--- src/rtl/multi_run_tracker_pkg.sv ---
// Shared types for the multi-channel run tracker: trend codes, report FSM
// encoding and the clamping adder used by every channel accumulator.
package multi_run_pkg;

    typedef enum logic [1:0] {
        HR_SAME   = 2'b00,
        HR_HIGHER = 2'b01,
        HR_LOWER  = 2'b10
    } hr_trend_e;

    localparam logic [1:0] ST_IDLE = 2'd0;
    localparam logic [1:0] ST_SCAN = 2'd1;
    localparam logic [1:0] ST_DONE = 2'd2;

    localparam int SAT_W = 64;

    // Result bits [w-1:0] hold the clamped sum; any set bit at or above w means it clamped.
    function automatic logic [SAT_W:0] sat_add(input logic [SAT_W-1:0] a,
                                               input logic [SAT_W-1:0] b,
                                               input int unsigned      w);
        logic [SAT_W:0]   sum;
        logic [SAT_W-1:0] lim;
        lim = (w >= SAT_W) ? '1 : ((SAT_W'(1) << w) - SAT_W'(1));
        sum = {1'b0, a} + {1'b0, b};
        if (sum > {1'b0, lim}) sat_add = {1'b1, lim};
        else                   sat_add = sum;
    endfunction

endpackage

--- src/rtl/multi_run_tracker_if.sv ---
// Report handshake between the leader-scan FSM and its requester.
interface multi_run_tracker_if #(
    parameter int NUM_RUNS = 2,
    parameter int DIST_W   = 32
);
    localparam int IDX_W = (NUM_RUNS > 1) ? $clog2(NUM_RUNS) : 1;

    logic              report_req;
    logic              report_busy;
    logic              report_valid;
    logic [IDX_W-1:0]  leader_idx;
    logic [DIST_W-1:0] leader_distance;

    modport master (output report_req,
                    input  report_busy, report_valid, leader_idx, leader_distance);
    modport slave  (input  report_req,
                    output report_busy, report_valid, leader_idx, leader_distance);
endinterface

--- src/rtl/multi_run_tracker_accum.sv ---
// One run channel: saturating totals, peak HR, and trend/feedback against
// the previous accepted sample.
module run_accumulator
    import multi_run_pkg::*;
#(
    parameter int HR_W     = 8,
    parameter int SPS_W    = 3,
    parameter int STRIDE_W = 8,
    parameter int STEP_W   = 16,
    parameter int DIST_W   = 32,
    parameter int TIME_W   = 8,
    parameter int HR_HYST  = 2
) (
    input  logic                clk,
    input  logic                rst,
    input  logic                clear_i,
    input  logic                valid_i,
    input  logic [HR_W-1:0]     hr_i,
    input  logic [SPS_W-1:0]    sps_i,
    input  logic [STRIDE_W-1:0] stride_i,
    output logic [STEP_W-1:0]   steps_o,
    output logic [DIST_W-1:0]   dist_o,
    output logic [TIME_W-1:0]   time_o,
    output logic [HR_W-1:0]     maxhr_o,
    output logic [1:0]          trend_o,
    output logic                fb_o,
    output logic                sat_o
);
    localparam int PROD_W = SPS_W + STRIDE_W;

    logic [STEP_W-1:0] steps_q, steps_d;
    logic [DIST_W-1:0] dist_q, dist_d;
    logic [TIME_W-1:0] time_q, time_d;
    logic [HR_W-1:0]   maxhr_q, maxhr_d, prev_hr_q, prev_hr_d;
    logic [SPS_W-1:0]  prev_sps_q, prev_sps_d;
    logic [1:0]        trend_q, trend_d;
    logic              fb_q, fb_d, sat_q, sat_d, seen_q, seen_d;

    logic [PROD_W-1:0] prod;
    logic [SAT_W:0]    steps_r, dist_r, time_r;
    logic              ovf;
    logic [HR_W:0]     hr_x, prev_x, hyst;

    always_comb begin
        prod    = PROD_W'(sps_i) * PROD_W'(stride_i);
        steps_r = sat_add(SAT_W'(steps_q), SAT_W'(sps_i), STEP_W);
        dist_r  = sat_add(SAT_W'(dist_q), SAT_W'(prod), DIST_W);
        time_r  = sat_add(SAT_W'(time_q), SAT_W'(1), TIME_W);
        ovf     = (|steps_r[SAT_W:STEP_W]) | (|dist_r[SAT_W:DIST_W]) | (|time_r[SAT_W:TIME_W]);
        // One extra bit so prev+hyst and hr+hyst cannot wrap near full scale.
        hr_x    = {1'b0, hr_i};
        prev_x  = {1'b0, prev_hr_q};
        hyst    = (HR_W+1)'(HR_HYST);

        steps_d    = steps_q;
        dist_d     = dist_q;
        time_d     = time_q;
        maxhr_d    = maxhr_q;
        prev_hr_d  = prev_hr_q;
        prev_sps_d = prev_sps_q;
        trend_d    = trend_q;
        fb_d       = fb_q;
        sat_d      = sat_q;
        seen_d     = seen_q;

        if (clear_i) begin
            steps_d    = '0;
            dist_d     = '0;
            time_d     = '0;
            maxhr_d    = '0;
            prev_hr_d  = '0;
            prev_sps_d = '0;
            trend_d    = HR_SAME;
            fb_d       = 1'b0;
            sat_d      = 1'b0;
            seen_d     = 1'b0;
        end else if (valid_i) begin
            steps_d    = steps_r[STEP_W-1:0];
            dist_d     = dist_r[DIST_W-1:0];
            time_d     = time_r[TIME_W-1:0];
            maxhr_d    = (hr_i > maxhr_q) ? hr_i : maxhr_q;
            prev_hr_d  = hr_i;
            prev_sps_d = sps_i;
            sat_d      = sat_q | ovf;
            seen_d     = 1'b1;
            fb_d       = !seen_q || (sps_i >= prev_sps_q);
            if (!seen_q)                  trend_d = HR_SAME;
            else if (hr_x > prev_x + hyst) trend_d = HR_HIGHER;
            else if (hr_x + hyst < prev_x) trend_d = HR_LOWER;
            else                           trend_d = HR_SAME;
        end
    end

    always_ff @(posedge clk) begin
        if (rst) begin
            steps_q    <= '0;
            dist_q     <= '0;
            time_q     <= '0;
            maxhr_q    <= '0;
            prev_hr_q  <= '0;
            prev_sps_q <= '0;
            trend_q    <= HR_SAME;
            fb_q       <= 1'b0;
            sat_q      <= 1'b0;
            seen_q     <= 1'b0;
        end else begin
            steps_q    <= steps_d;
            dist_q     <= dist_d;
            time_q     <= time_d;
            maxhr_q    <= maxhr_d;
            prev_hr_q  <= prev_hr_d;
            prev_sps_q <= prev_sps_d;
            trend_q    <= trend_d;
            fb_q       <= fb_d;
            sat_q      <= sat_d;
            seen_q     <= seen_d;
        end
    end

    assign steps_o = steps_q;
    assign dist_o  = dist_q;
    assign time_o  = time_q;
    assign maxhr_o = maxhr_q;
    assign trend_o = trend_q;
    assign fb_o    = fb_q;
    assign sat_o   = sat_q;

endmodule

--- src/rtl/multi_run_tracker.sv ---
// N-channel run tracker: per-channel accumulators plus a leader scan that
// walks a distance snapshot one channel per cycle.
module multi_run_tracker
    import multi_run_pkg::*;
#(
    parameter int NUM_RUNS = 2,
    parameter int HR_W     = 8,
    parameter int SPS_W    = 3,
    parameter int STRIDE_W = 8,
    parameter int STEP_W   = 16,
    parameter int DIST_W   = 32,
    parameter int TIME_W   = 8,
    parameter int HR_HYST  = 2
) (
    input  logic                         clk,
    input  logic                         rst,
    input  logic [NUM_RUNS-1:0]          sample_valid,
    input  logic [NUM_RUNS*HR_W-1:0]     hr_in,
    input  logic [NUM_RUNS*SPS_W-1:0]    sps_in,
    input  logic [NUM_RUNS*STRIDE_W-1:0] stride_in,
    input  logic [NUM_RUNS-1:0]          clear_run,
    multi_run_tracker_if.slave           rpt,
    output logic [NUM_RUNS*STEP_W-1:0]   total_steps,
    output logic [NUM_RUNS*DIST_W-1:0]   total_distance,
    output logic [NUM_RUNS*TIME_W-1:0]   time_elapsed,
    output logic [NUM_RUNS*HR_W-1:0]     max_hr,
    output logic [NUM_RUNS*2-1:0]        hr_trend,
    output logic [NUM_RUNS-1:0]          step_feedback,
    output logic [NUM_RUNS-1:0]          sat_flag
);
    localparam int IDX_W = (NUM_RUNS > 1) ? $clog2(NUM_RUNS) : 1;
    localparam logic [IDX_W-1:0] LAST_IDX = IDX_W'(NUM_RUNS - 1);

    logic [NUM_RUNS-1:0][DIST_W-1:0] dist_w;

    for (genvar g = 0; g < NUM_RUNS; g++) begin : g_run
        run_accumulator #(
            .HR_W(HR_W), .SPS_W(SPS_W), .STRIDE_W(STRIDE_W), .STEP_W(STEP_W),
            .DIST_W(DIST_W), .TIME_W(TIME_W), .HR_HYST(HR_HYST)
        ) u_run (
            .clk     (clk),
            .rst     (rst),
            .clear_i (clear_run[g]),
            .valid_i (sample_valid[g]),
            .hr_i    (hr_in[g*HR_W +: HR_W]),
            .sps_i   (sps_in[g*SPS_W +: SPS_W]),
            .stride_i(stride_in[g*STRIDE_W +: STRIDE_W]),
            .steps_o (total_steps[g*STEP_W +: STEP_W]),
            .dist_o  (dist_w[g]),
            .time_o  (time_elapsed[g*TIME_W +: TIME_W]),
            .maxhr_o (max_hr[g*HR_W +: HR_W]),
            .trend_o (hr_trend[g*2 +: 2]),
            .fb_o    (step_feedback[g]),
            .sat_o   (sat_flag[g])
        );
        assign total_distance[g*DIST_W +: DIST_W] = dist_w[g];
    end

    logic [1:0]                      state_q, state_d;
    logic [IDX_W-1:0]                scan_idx_q, scan_idx_d;
    logic [IDX_W-1:0]                best_idx_q, best_idx_d, leader_idx_q, leader_idx_d;
    logic [DIST_W-1:0]               best_dist_q, best_dist_d, leader_dist_q, leader_dist_d;
    logic [NUM_RUNS-1:0][DIST_W-1:0] snap_q, snap_d;

    always_comb begin
        state_d       = state_q;
        scan_idx_d    = scan_idx_q;
        best_idx_d    = best_idx_q;
        best_dist_d   = best_dist_q;
        leader_idx_d  = leader_idx_q;
        leader_dist_d = leader_dist_q;
        snap_d        = snap_q;
        case (state_q)
            ST_IDLE: if (rpt.report_req) begin
                snap_d      = dist_w;
                scan_idx_d  = '0;
                best_idx_d  = '0;
                best_dist_d = '0;
                state_d     = ST_SCAN;
            end
            ST_SCAN: begin
                // Strictly greater only, so ties stay with the lower channel.
                if (snap_q[scan_idx_q] > best_dist_q) begin
                    best_idx_d  = scan_idx_q;
                    best_dist_d = snap_q[scan_idx_q];
                end
                if (scan_idx_q == LAST_IDX) begin
                    leader_idx_d  = best_idx_d;
                    leader_dist_d = best_dist_d;
                    state_d       = ST_DONE;
                end else begin
                    scan_idx_d = scan_idx_q + IDX_W'(1);
                end
            end
            default: state_d = ST_IDLE;
        endcase
    end

    always_ff @(posedge clk) begin
        if (rst) begin
            state_q       <= ST_IDLE;
            scan_idx_q    <= '0;
            best_idx_q    <= '0;
            best_dist_q   <= '0;
            leader_idx_q  <= '0;
            leader_dist_q <= '0;
            snap_q        <= '0;
        end else begin
            state_q       <= state_d;
            scan_idx_q    <= scan_idx_d;
            best_idx_q    <= best_idx_d;
            best_dist_q   <= best_dist_d;
            leader_idx_q  <= leader_idx_d;
            leader_dist_q <= leader_dist_d;
            snap_q        <= snap_d;
        end
    end

    assign rpt.report_busy     = (state_q == ST_SCAN);
    assign rpt.report_valid    = (state_q == ST_DONE);
    assign rpt.leader_idx      = leader_idx_q;
    assign rpt.leader_distance = leader_dist_q;

endmodule

--- src/flat_wrapper.sv ---
// flat-port wrapper written by rule: the top's interface ports become plain ports
module multi_run_tracker_flat import multi_run_pkg::*;
#(
    parameter int NUM_RUNS = 2,
    parameter int HR_W     = 8,
    parameter int SPS_W    = 3,
    parameter int STRIDE_W = 8,
    parameter int STEP_W   = 16,
    parameter int DIST_W   = 32,
    parameter int TIME_W   = 8,
    parameter int HR_HYST  = 2
)
  (clk, rst, sample_valid, hr_in, sps_in, stride_in, clear_run, total_steps, total_distance, time_elapsed, max_hr, hr_trend, step_feedback, sat_flag, rpt_report_req, rpt_report_busy, rpt_report_valid, rpt_leader_idx, rpt_leader_distance);
  multi_run_tracker_if #(.NUM_RUNS(NUM_RUNS), .DIST_W(DIST_W)) rpt_i ();
  input  logic clk;
  input  logic rst;
  input  logic [NUM_RUNS-1:0] sample_valid;
  input  logic [NUM_RUNS*HR_W-1:0] hr_in;
  input  logic [NUM_RUNS*SPS_W-1:0] sps_in;
  input  logic [NUM_RUNS*STRIDE_W-1:0] stride_in;
  input  logic [NUM_RUNS-1:0] clear_run;
  output logic [NUM_RUNS*STEP_W-1:0] total_steps;
  output logic [NUM_RUNS*DIST_W-1:0] total_distance;
  output logic [NUM_RUNS*TIME_W-1:0] time_elapsed;
  output logic [NUM_RUNS*HR_W-1:0] max_hr;
  output logic [NUM_RUNS*2-1:0] hr_trend;
  output logic [NUM_RUNS-1:0] step_feedback;
  output logic [NUM_RUNS-1:0] sat_flag;
  input wire logic [$bits(rpt_i.report_req)-1:0] rpt_report_req;
  output wire logic [$bits(rpt_i.report_busy)-1:0] rpt_report_busy;
  output wire logic [$bits(rpt_i.report_valid)-1:0] rpt_report_valid;
  output wire logic [$bits(rpt_i.leader_idx)-1:0] rpt_leader_idx;
  output wire logic [$bits(rpt_i.leader_distance)-1:0] rpt_leader_distance;
  assign rpt_i.report_req = rpt_report_req;
  assign rpt_report_busy = rpt_i.report_busy;
  assign rpt_report_valid = rpt_i.report_valid;
  assign rpt_leader_idx = rpt_i.leader_idx;
  assign rpt_leader_distance = rpt_i.leader_distance;
  multi_run_tracker #(.NUM_RUNS(NUM_RUNS), .HR_W(HR_W), .SPS_W(SPS_W), .STRIDE_W(STRIDE_W), .STEP_W(STEP_W), .DIST_W(DIST_W), .TIME_W(TIME_W), .HR_HYST(HR_HYST)) u_core (.clk(clk), .rst(rst), .sample_valid(sample_valid), .hr_in(hr_in), .sps_in(sps_in), .stride_in(stride_in), .clear_run(clear_run), .rpt(rpt_i), .total_steps(total_steps), .total_distance(total_distance), .time_elapsed(time_elapsed), .max_hr(max_hr), .hr_trend(hr_trend), .step_feedback(step_feedback), .sat_flag(sat_flag));
endmodule
--- config.mk ---
export PLATFORM = asap7
export DESIGN_NAME = multi_run_tracker_flat
export DESIGN_NICKNAME = d
export VERILOG_FILES = /design/src/rtl/multi_run_tracker_pkg.sv /design/src/rtl/multi_run_tracker_if.sv /design/src/rtl/multi_run_tracker_accum.sv /design/src/rtl/multi_run_tracker.sv /design/src/flat_wrapper.sv
export SDC_FILE = /design/constraint.sdc
export NUM_CORES = 1
export LEC_CHECK = 0
export ABC_AREA = 0
export BUFFER_PORTS_ARGS = -buffer_cell BUFx2_ASAP7_75t_R
export CAP_MARGIN = 20
export CORE_MARGIN = 2.5
export CORE_UTILIZATION = 35
export CORNER = BC
export DETAILED_ROUTE_END_ITERATION = 7
export PLACE_DENSITY = 0.51
export SYNTH_ARGS = -nofsm -noshare
export SYNTH_HDL_FRONTEND = slang
export SYNTH_SLANG_ARGS = --single-unit
--- constraint.sdc ---
# times in ps, capacitances in fF
create_clock -name clk -period 1310 [get_ports clk]
set_clock_uncertainty 5 [all_clocks]
set_input_delay 131 -clock clk [delete_from_list [all_inputs] [get_ports clk]]
set_output_delay 131 -clock clk [all_outputs]
set_load 2 [all_outputs]
==> qor.txt, run 1 <==
======================================================================================
CTS tree                                                                         built
Final count of negative-setup-slack endpoints                                        0
FF+latch area                                                               85.4 sq um
Worst IR drop on VDD                                                         0.00104 V
Worst reg2reg path endpoint                                               u_core.rpt.leader_distance[4]
Antenna violation net count after detailed routing                                   0
Async SR Flop Fraction                                                              0%
Vias in the first global route                                                   16700
Post-Synthesis Cell Area                                                     267 sq um
Setup total negative slack                                                        0 ps
Die ar.                                                                   0.00106 sq mm
Worst Reg2Reg Path Length in Cells                                                  12
DIE WIDTH                                                                      32.6 um
Hold-fix buffers at CTS                                                              0
Routability-driven placement congestion ratio                                    0.561
Total power divided by cell area                                          3100 mW/mm^2
Maximum frequency from static timing analysis                                 1.90 GHz
GRT Resource Usage Total                                                         6.96%
Placeable core region                                                        751 sq um
Number of maximum-capacitance violations                                             0
Number of antenna repair diodes                                                      0
FILL cells                                                                        3725
# nets final                                                                      2299
Post-layout min period                                                          525 ps
Reg clk slew, reported paths                                                     14 ps
Crit-path max FO                                                                    47
Post-synthesis cell count                                                         2124
Total power consumption of the routed design                                0.000892 W
Starting Density                                                                 35.6%
Overall die height                                                             32.6 um
Launching point of the worst reg2reg path                                 u_core.scan_idx_q
Clock net sink count                                                               293
Hold Path Stages                                                                     1
Root buffer cell                                                          BUFx8_ASAP7_75t_R
Worst slew slack as a fraction of its limit                                      29.2%
First drt pass iteration count                                                       5
Flop2flop setup slack                                                           785 ps
Critical Path Sink Type                                                       register
Synth top area cells                                                      DFFHQNx1_ASAP7_75t_R 32%, XNOR2x2_ASAP7_75t_R 6.3%, OA211x2_ASAP7_75t_R 5.5%, INVx1_ASAP7_75t_R 5.2%, NAND2x1_ASAP7_75t_R 4.5%
Maximum root-to-sink buffer count                                                    3
Launch point of the critical path                                         u_core.scan_idx_q
Capturing element of the worst setup path                                 u_core.rpt.leader_distance[4]
Number of buffers added on ports                                                   215
Number of distinct standard cells referenced by the synthesized netlist             45
Startpoint Class                                                              register
Post-cts sizing count                                                                0
Worst path slowest cell                                                   OA211x2_ASAP7_75t_R
Area of the multi-input gates                                                157 sq um
Count of pins on the block boundary                                                216
Mean area per synthesized cell                                             0.126 sq um
Least-Margin Pin Slew                                                           227 ps
Worst-skew pair later-pin latency                                                70 ps
Share of the synthesized area in the top cell type                               32.0%
Synthesized flop and latch total                                                   293
Arrival time at the worst endpoint                                              585 ps
Fraction of layout cells with a size suffix above 1                              40.5%
Outcome                                                                   complete, no violations
Synth warn                                                                           1
Biggest area consumer among synthesized cells                             DFFHQNx1_ASAP7_75t_R
Remaining Overflow, GRT                                                              0
Data required time of the critical path                                        1370 ps
Detail-routed net length per standard cell                                     2.58 um
Via count                                                                        18400
DRC violations left                                                                  0
Crit Path Class                                                           register to register
Dominant synthesized flop cell                                            DFFHQNx1_ASAP7_75t_R
Most frequent cell after synthesis                                        INVx1_ASAP7_75t_R
Synth-to-layout area growth                                                      7.67%
Post-CTS setup buffers                                                               0
H-tree levels                                                                        1
Final HPWL from detailed placement                                             4.88 mm
Net count after synthesis                                                         2197
RSZ-0062 raised after global routing                                             false
Critical path, cell by cell                                               BUFx3 > AND2x2 > AOI21x1 > XNOR2x2 > OR4x1 > OR5x1 > OR3x1 > OR3x1 > OA21x2 > BUFx3 > OA211x2 > OA31x2
Final-report hold violation count                                                    0
First-pass GRT wire length                                                     9.67 mm
Number of max-slew violations in the final report                                    0
Register area share after synthesis                                              32.0%
Largest stage delay, worst path                                                  64 ps
Detailed router's first-iteration violation count                                  474
Final period util                                                                40.1%
Floorplan row count                                                                101
Number of buffers inserted during clock tree synthesis                              19
Pin count of the biggest net entering global routing                                87
Leakage power summed over all cells                                             189 nW
Most instantiated cells after synthesis                                   315 x INVx1_ASAP7_75t_R, 293 x DFFHQNx1_ASAP7_75t_R, 138 x NAND2x1_ASAP7_75t_R
Routed Wire Length                                                             6.42 mm
Number of vias per cell after detailed routing                                    7.37
Class of the most critical hold timing path                               register to register
======================================================================================
report_power, final:
| group | leakage [nW] | internal [W] | total (W) | switching (W) |
|---|---|---|---|---|
| logic | 134 | 0.000114 | 0.000241 | 0.000126 |
| registers | 48.0 | 0.000357 | 0.000372 | 0.0000147 |
| clock network | 7.17 | 0.000145 | 0.000279 | 0.000135 |
| total | 189 | 0.000616 | 0.000892 | 0.000276 |
kinds of logic after synthesis:
| group | share of synthesized area [%] |
|---|---|
| buffers and inverters | 9.46 |
| adder cells (fa/ha/maj) | 4.45 |
| XOR/XNOR | 7.87 |
| flip-flops | 32.0 |
| AND/OR/NAND/NOR | 20.0 |
| AO/OA/AOI/OAI | 26.2 |
per-stage QoR:
stage / setup WS (ps) / area, sq um / hold slack [ps] / std cells / util, %
after floorplan: 757 / 267 / 32.2 / 2124 / -
after global placement: 726 / 280 / 33.4 / 2458 / 37.3
after detailed placement: 719 / 280 / 34.2 / 2458 / 37.3
after CTS: 797 / 288 / 34.8 / 2491 / 38.3
after global routing: 772 / 288 / 36.2 / 2491 / 38.3
final: 785 / 288 / 34.9 / 2491 / 38.3
flip-flops by register name, indices dropped and copies added, names as in the netlist, 2 cells and up:
register                       flops
u_core.g_run.u_run.fb_o            2
u_core.g_run.u_run.maxhr_o        16
u_core.g_run.u_run.sat_o           2
u_core.g_run.u_run.prev_sps_q      6
u_core.best_dist_q                32
u_core.g_run.u_run.time_o         16
u_core.g_run.u_run.dist_o         64
u_core.g_run.u_run.trend_o         4
u_core.g_run.u_run.steps_o        32
u_core.snap_q                     64
u_core.g_run.u_run.prev_hr_q      16
u_core.rpt.leader_distance        32
u_core.g_run.u_run.seen_q          2
u_core.state_q                     2
area by class of cell:
| type | count | share of cell area [%] |
|---|---|---|
| Timing Repair Buffer | 225 | 5.77 |
| Sequential cell | 293 | 29.7 |
| Clock inverter | 8 | 0.426 |
| Inverter | 316 | 4.81 |
| Clock buffer | 25 | 2.29 |
| Tap cell | 253 | 2.57 |
| Multi-Input combinational cell | 1371 | 54.4 |
worst max-delay path, delay by kind of cell (launching register included):
family                    cells  cell delay, ps
and+or+nand+nor               5             162
AOI/OAI and AO/OA             4             142
buffers and inverters         2              97
DFF                           1              42
xor gates and xnor gates      1              29
metal layers:
layer	vias to the layer above	wire (um)	GRT usage, %
M2	10200	2750	16.8
M3	739	2930	13.4
M5	0	207	1.36
M1	7272	-	-
M7	-	0	0
M4	158	527	2.27
M6	0	0	0
cell usage in the layout, fill, tap and decap left out, types with 39 or more instances in the layout:
cell type,instances
INVx1_ASAP7_75t_R,315
DFFHQNx1_ASAP7_75t_R,293
BUFx2_ASAP7_75t_R,217
NAND2x1_ASAP7_75t_R,138
AND2x2_ASAP7_75t_R,133
OA211x2_ASAP7_75t_R,126
AO21x1_ASAP7_75t_R,114
XNOR2x2_ASAP7_75t_R,105
OA21x2_ASAP7_75t_R,101
OR3x1_ASAP7_75t_R,100
AOI21x1_ASAP7_75t_R,98
OR4x1_ASAP7_75t_R,52
MAJx2_ASAP7_75t_R,47
NOR2x1_ASAP7_75t_R,44
OAI21x1_ASAP7_75t_R,39
worst min path at each step:
stage,startpoint,end,slack [ps]
global placement,u_core.g_run[0].u_run.time_o[7],u_core.g_run[0].u_run.time_o[7],33
finish,u_core.g_run[0].u_run.time_o[7],u_core.g_run[0].u_run.time_o[7],35
CTS,u_core.g_run[0].u_run.time_o[7],u_core.g_run[0].u_run.time_o[7],35
global route,u_core.rpt.leader_distance[31],u_core.rpt.leader_distance[31],36
detailed placement,u_core.g_run[0].u_run.time_o[7],u_core.g_run[0].u_run.time_o[7],34
floorplan,u_core.g_run[0].u_run.time_o[7],u_core.g_run[0].u_run.time_o[7],32
Note: power is estimated with default switching activity, not from simulation.
==> run 2: changes to the inputs <==
- clock period: 1310 -> 506 ps (I/O delays scaled with it)
==> run 2 against run 1 <==
Net effect:
- flip-flop and latch count stayed put
- first-iteration DRC count shrank 4.2%
- setup slack worse by 720 ps
- largest power group unchanged
- global-route usage shrank 0.066 points
==> qor.txt, run 2 (synthesized netlist as in run 1, its figures left out) <==
============================================================================
Total buffers and inverters traversed by the critical path                 1   was 2
First-pass GRT wire length                                           9.59 mm   was 9.67 mm
Pin count of the biggest net entering global routing                     130   was 87
Worst path slowest cell                                         NOR2x1_ASAP7_75t_R   was OA211x2_ASAP7_75t_R
Post-layout min period                                                443 ps   was 525 ps
Clock net sink count                                                     293   unchanged
Worst IR drop on VDD                                               0.00351 V   was 0.00104 V
Crit-path max FO                                                          47   unchanged
DIE WIDTH                                                            32.6 um   unchanged
Overall die height                                                   32.6 um   unchanged
Class of the most critical hold timing path                     input port to register   was register to register
Placeable core region                                              751 sq um   unchanged
Arrival time at the worst endpoint                                    491 ps   was 585 ps
Final count of negative-setup-slack endpoints                              0   unchanged
Number of buffers inserted during clock tree synthesis                    19   unchanged
Number of maximum-capacitance violations                                   0   unchanged
Most common cell after layout, fill and taps aside              INVx1_ASAP7_75t_R   unchanged
Critical Path Sink Type                                             register   unchanged
Reg clk slew, reported paths                                           13 ps   was 14 ps
Routability-driven placement congestion ratio                          0.558   was 0.561
First drt pass iteration count                                             4   was 5
Startpoint Class                                                    register   unchanged
H-tree levels                                                              1   unchanged
Fraction of layout cells with a size suffix above 1                    41.2%   was 40.5%
Final HPWL from detailed placement                                   4.91 mm   was 4.88 mm
Synth-to-layout area growth                                            8.37%   was 7.67%
GRT Resource Usage Total                                               6.89%   was 6.96%
Number of vias per cell after detailed routing                          7.29   was 7.37
Floorplan row count                                                      101   unchanged
Maximum frequency from static timing analysis                       2.26 GHz   was 1.90 GHz
# nets final                                                            2325   was 2299
Largest stage delay, worst path                                        67 ps   was 64 ps
Outcome                                                         complete, no violations   unchanged
Count of pins on the block boundary                                      216   unchanged
Commonest non-fill, non-tap cells in the layout                 315 x INVx1_ASAP7_75t_R, 293 x DFFHQNx1_ASAP7_75t_R, 230 x BUFx2_ASAP7_75t_R   was 315 x INVx1_ASAP7_75t_R, 293 x DFFHQNx1_ASAP7_75t_R, 217 x BUFx2_ASAP7_75t_R
Worst-skew pair later-pin latency                                      72 ps   was 70 ps
Cell class contributing the biggest share of worst-path delay   simple AND/OR/NAND/NOR gates   unchanged
Vias in the first global route                                         16600   was 16700
Least-Margin Pin Slew                                                 270 ps   was 227 ps
Starting Density                                                       35.6%   unchanged
DRC violations left                                                        0   unchanged
Via count                                                              18300   was 18400
RSZ-0062 raised after global routing                                   false   unchanged
Maximum root-to-sink buffer count                                          3   unchanged
Setup total negative slack                                              0 ps   unchanged
Root buffer cell                                                BUFx8_ASAP7_75t_R   unchanged
Worst slack after detailed placement                                 4.44 ps   was 719 ps
Total power divided by cell area                                7970 mW/mm^2   was 3100 mW/mm^2
Total power consumption of the routed design                       0.00231 W   was 0.000892 W
Crit Path Class                                                 register to register   unchanged
Critical path, cell by cell                                     BUFx3 > AND2x2 > AOI21x1 > XNOR2x2 > OR4x1 > OR5x1 > OR3x1 > OAI22x1 > NOR2x1 > OR3x1 > AOI21x1   was BUFx3 > AND2x2 > AOI21x1 > XNOR2x2 > OR4x1 > OR5x1 > OR3x1 > OR3x1 > OA21x2 > BUFx3 > OA211x2 > OA31x2
Number of buffers added on ports                                         215   unchanged
Die ar.                                                         0.00106 sq mm   unchanged
Detail-routed net length per standard cell                           2.54 um   was 2.58 um
Number of antenna repair diodes                                            0   unchanged
Remaining Overflow, GRT                                                    0   unchanged
Leakage power summed over all cells                                   191 nW   was 189 nW
Detailed router's first-iteration violation count                        454   was 474
Number of max-slew violations in the final report                          0   unchanged
Final-report hold violation count                                          0   unchanged
Data required time of the critical path                               554 ps   was 1370 ps
Antenna violation net count after detailed routing                         0   unchanged
Final period util                                                      87.6%   was 40.1%
Worst slew slack as a fraction of its limit                            15.5%   was 29.2%
CTS tree                                                               built   unchanged
Post-CTS setup buffers                                                     0   unchanged
Routed Wire Length                                                   6.38 mm   was 6.42 mm
Fin worst setup slack                                                62.8 ps   was 785 ps
============================================================================
==> run 2: cell count changes in the layout (fill, tap and decap cells not counted), sizes merged <==
cell	previous run	this run
BUF	250	280
INV	322	318
CKINVDC	2	1
==> run 2: per-stage QoR <==
stage | hold slack (ps) | cells | instance area, sq um | utilization, %
6_report | 7.84 | 2516 | 289 | 38.5
5_1_grt | 3.85 | 2516 | 289 | 38.5
4_1_cts | 0.0407 | 2516 | 289 | 38.5
3_5_place_dp | 33.7 | 2474 | 281 | 37.5
3_3_place_gp | 33.4 | 2474 | 281 | 37.5
2_1_floorplan | 32.2 | 2124 | 267 | -
==> run 2: path summary, 6_finish.rpt <==
path | endpoint | depth (start not counted) | startpoint | slack (ps)
min reg2reg | u_core.g_run[0].u_run.time_o[7] | 1 | u_core.g_run[0].u_run.time_o[7] | 34
max | u_core.best_dist_q[10] | 11 | u_core.scan_idx_q | 63
min | u_core.g_run[0].u_run.maxhr_o[5] | 2 | hr_in[5] | 8
max reg2reg | u_core.best_dist_q[10] | 11 | u_core.scan_idx_q | 63
==> run 2: repair_timing <==
item	in CTS	in global routing
hold buffers	10	0
gates resized for setup	0	0
hold endpoints to repair	12	0
==> run 2: report_power, final <==
part	switching (W)	internal (W)	total, W
clock network	0.000337	0.000375	0.000712
registers	0.0000378	0.000925	0.000962
logic	0.000328	0.000306	0.000634
total	0.000703	0.00161	0.00231
==> run 2: final cells by class <==
| class | instances | area [sq um] |
|---|---|---|
| Fill cell | 3669 | 462 |
| Multi-Input combinational cell | 1371 | 157 |
| Sequential cell | 293 | 85.4 |
| Timing Repair Buffer | 251 | 18.9 |
| Inverter | 316 | 13.8 |
| Tap cell | 253 | 7.38 |
| Clock buffer | 29 | 6.84 |
| Clock inverter | 3 | 0.554 |
==> run 2: per-layer routing <==
metal	track usage (%)	wire length, um	vias to the layer above
M1	-	-	7321
M2	16.6	2750	10200
M3	13.2	2900	685
M5	1.64	242	2
M7	0	0	-
M4	2.15	482	172
M6	0	0	0
==> run 3: changes to the inputs <==
- CORE_MARGIN: 2.5 -> 1.5
- CORE_UTILIZATION: 35 -> 23
- PLACE_DENSITY: 0.51 -> 0.37
- SETUP_SLACK_MARGIN: default -> 30.0
==> run 3 against run 2 <==
Net effect:
- clock power increased by 14%
- utilization fell by 13 points
- flip-flop and latch count unchanged
- hold slack got worse by 0.96 ps
- largest power group unchanged
- critical path depth increased by 3
- die area up 29%
- combinational power grew 1%
- first-iteration DRC count fell by 32%
- clock-buffer cell count grew 3
- maximum frequency grew 3.4%
- largest cell class unchanged
==> qor.txt, run 3 (synthesized netlist as in run 1, its figures left out) <==
============================================================================
Vias in the first global route                                         17200   was 16600
Total buffers and inverters traversed by the critical path                 2   was 1
Worst path slowest cell                                         FAx1_ASAP7_75t_R   was NOR2x1_ASAP7_75t_R
Detailed router's first-iteration violation count                        308   was 454
Clock net sink count                                                     293   unchanged
Count of pins on the block boundary                                      216   unchanged
Number of maximum-capacitance violations                                   0   unchanged
Area of the multi-input gates                                      157 sq um   unchanged
Final Instance Count excl. Fillers                                      2596   was 2516
Cell area after placement                                          284 sq um   was 281 sq um
Flop2flop setup slack                                                  77 ps   was 63 ps
Crit-path most repeated cell                                    OR4x1_ASAP7_75t_R
Worst IR drop on VDD                                               0.00251 V   was 0.00351 V
Routability-driven placement congestion ratio                          0.544   was 0.558
Data required time of the critical path                               557 ps   was 554 ps
Least-Margin Pin Slew                                                 248 ps   was 270 ps
Die ar.                                                         0.00137 sq mm   was 0.00106 sq mm
Utilization after layout                                               25.6%   was 38.5%
Final count of negative-setup-slack endpoints                              0   unchanged
Critical Path Sink Type                                             register   unchanged
First drt pass iteration count                                             4   unchanged
Remaining Overflow, GRT                                                    0   unchanged
Crit Path Class                                                 register to register   unchanged
Largest stage delay, worst path                                        60 ps   was 67 ps
Hold-critical path endpoint                                     u_core.best_dist_q[8]   was u_core.g_run[0].u_run.maxhr_o[5]
FF+latch area                                                     85.4 sq um   unchanged
Final period util                                                      84.7%   was 87.6%
Number of vias per cell after detailed routing                          7.08   was 7.29
First-pass GRT wire length                                           10.3 mm   was 9.59 mm
Worst slew slack as a fraction of its limit                            22.4%   was 15.5%
FILL cells                                                              5224   was 3669
Most common cell after layout, fill and taps aside              INVx1_ASAP7_75t_R   unchanged
Number of antenna repair diodes                                            0   unchanged
Fraction of layout cells with a size suffix above 1                    41.7%   was 41.2%
Number of buffers inserted during clock tree synthesis                    21   was 19
Post-CTS setup buffers                                                     0   unchanged
Reg clk slew, reported paths                                           13 ps   about the same
GRT Resource Usage Total                                               5.86%   was 6.89%
Worst slack on hold paths                                            6.88 ps   was 7.84 ps
Placed insts                                                            2541   was 2474
Maximum root-to-sink buffer count                                          3   unchanged
Crit-path max FO                                                           5   was 47
Routed Wire Length                                                   6.93 mm   was 6.38 mm
Critical path, cell by cell                                     INVx1 > FAx1 > INVx1 > FAx1 > MAJx2 > OA221x2 > OA31x2 > OA22x2 > OA31x2 > OR4x1 > OR2x2 > OR4x1 > OR4x1 > AOI21x1   was BUFx3 > AND2x2 > AOI21x1 > XNOR2x2 > OR4x1 > OR5x1 > OR3x1 > OAI22x1 > NOR2x1 > OR3x1 > AOI21x1
Antenna violation net count after detailed routing                         0   unchanged
Post-route cell area                                               294 sq um   was 289 sq um
Worst reg2reg path endpoint                                     u_core.g_run[0].u_run.dist_o[31]   was u_core.best_dist_q[10]
Setup total negative slack                                              0 ps   unchanged
Detail-routed net length per standard cell                           2.67 um   was 2.54 um
Worst Reg2Reg Path Length in Cells                                        14   was 11
Synth-to-layout area growth                                            10.0%   was 8.37%
Number of max-slew violations in the final report                          0   unchanged
Final-report hold violation count                                          0   unchanged
Commonest non-fill, non-tap cells in the layout                 315 x INVx1_ASAP7_75t_R, 293 x DFFHQNx1_ASAP7_75t_R, 237 x BUFx2_ASAP7_75t_R   was 315 x INVx1_ASAP7_75t_R, 293 x DFFHQNx1_ASAP7_75t_R, 230 x BUFx2_ASAP7_75t_R
Launching point of the worst reg2reg path                       u_core.g_run[0].u_run.dist_o[2]   was u_core.scan_idx_q
H-tree levels                                                              1   unchanged
Number of buffers added on ports                                         215   unchanged
Class of the most critical hold timing path                     input port to register   unchanged
Critical hold path startpoint                                            rst   was hr_in[5]
# nets final                                                            2343   was 2325
Final HPWL from detailed placement                                   5.33 mm   was 4.91 mm
DRC violations left                                                        0   unchanged
Pin count of the biggest net entering global routing                     101   was 130
CTS tree                                                               built   unchanged
Via count                                                              18400   was 18300
Maximum frequency from static timing analysis                       2.33 GHz   was 2.26 GHz
Post-layout min period                                                429 ps   was 443 ps
Overall die height                                                   37.1 um   was 32.6 um
Outcome                                                         complete, no violations   unchanged
Worst-skew pair later-pin latency                                      73 ps   was 72 ps
Startpoint Class                                                    register   unchanged
DIE WIDTH                                                            37.1 um   was 32.6 um
Starting Density                                                       23.3%   was 35.6%
Hold Path Stages                                                           2   unchanged
Floorplan row count                                                      125   was 101
Total power divided by cell area                                8240 mW/mm^2   was 7970 mW/mm^2
RSZ-0062 raised after global routing                                   false   unchanged
Placeable core region                                           0.00115 sq mm   was 751 sq um
Root buffer cell                                                BUFx8_ASAP7_75t_R   unchanged
Cell class contributing the biggest share of worst-path delay   simple AND/OR/NAND/NOR gates   unchanged
Leakage power summed over all cells                                   194 nW   was 191 nW
Arrival time at the worst endpoint                                    479 ps   was 491 ps
============================================================================
-- run 3: cell count changes in the layout (fill, tap and decap cells not counted), sizes merged --
cell	previous run	this run
INV	318	320
BUF	280	299
CKINVDC	1	0
-- run 3: how the worst max path moves through the flow --
| stage | to | startpoint | cells after the start | slack [ps] |
|---|---|---|---|---|
| final | u_core.g_run[0].u_run.dist_o[31] | u_core.g_run[0].u_run.dist_o[2] | 14 | 77 |
| after global routing | u_core.g_run[0].u_run.dist_o[31] | u_core.g_run[0].u_run.dist_o[2] | 14 | 58 |
| after global placement | u_core.g_run[0].u_run.dist_o[31] | sps_in[2] | 16 | 16 |
| after CTS | u_core.g_run[1].u_run.dist_o[31] | u_core.g_run[1].u_run.dist_o[2] | 14 | 74 |
| after detailed placement | u_core.g_run[0].u_run.dist_o[31] | sps_in[1] | 16 | 14 |
| after floorplan | u_core.g_run[0].u_run.dist_o[31] | sps_in[1] | 17 | 33 |
-- run 3: report_power, final --
group | leakage [nW] | switching (W) | internal, W | total [W]
sequential | 48.0 | 0.0000379 | 0.000926 | 0.000964
clock | 8.39 | 0.000359 | 0.000457 | 0.000815
combinational | 137 | 0.000333 | 0.000310 | 0.000643
-- run 3: stage by stage --
stage | setup WS, ps | total power [W]
after floorplan | 33.2 | 0.00156
after global placement | 16.4 | 0.00163
after detailed placement | 14.0 | 0.00164
after CTS | 73.8 | 0.00245
after global routing | 58.4 | 0.00250
final | 77.2 | 0.00242
-- run 3: area by class of cell --
class                           count  area share [%]
Multi-Input combinational cell   1371            53.3
Sequential cell                   293            29.1
Timing Repair Buffer              267            6.92
Inverter                          316            4.71
Tap cell                          313            3.11
Clock buffer                       32            2.79
Clock inverter                      4           0.149
-- run 3: what timing repair did --
| item | in CTS | in global routing |
|---|---|---|
| hold buffers | 19 | 0 |
| endpoints found under the hold margin | 28 | 0 |
| endpoints found under the setup margin | 0 | 0 |
| resized for setup | 0 | 0 |
-- run 3: metal layers --
metal  routed length, um  up-vias  global-route usage, %
M1                     -     7359                      -
M5                   233        0                   1.28
M3                  3300      594                   11.8
M6                     0        0                      0
M7                     0        -                      0
M2                  2970    10300                   13.6
M4                   418      158                   1.78
-- run 3: worst register-to-register path, stage delays in order (launching register included) --
cell and delay (ps):
DFFHQNx1_ASAP7_75t_R 44, INVx1_ASAP7_75t_R 18, FAx1_ASAP7_75t_R 61, INVx1_ASAP7_75t_R 18, FAx1_ASAP7_75t_R 23, MAJx2_ASAP7_75t_R 27, OA221x2_ASAP7_75t_R 28, OA31x2_ASAP7_75t_R 18
OA22x2_ASAP7_75t_R 20, OA31x2_ASAP7_75t_R 21, OR4x1_ASAP7_75t_R 33, OR2x2_ASAP7_75t_R 25, OR4x1_ASAP7_75t_R 36, OR4x1_ASAP7_75t_R 30, AOI21x1_ASAP7_75t_R 10
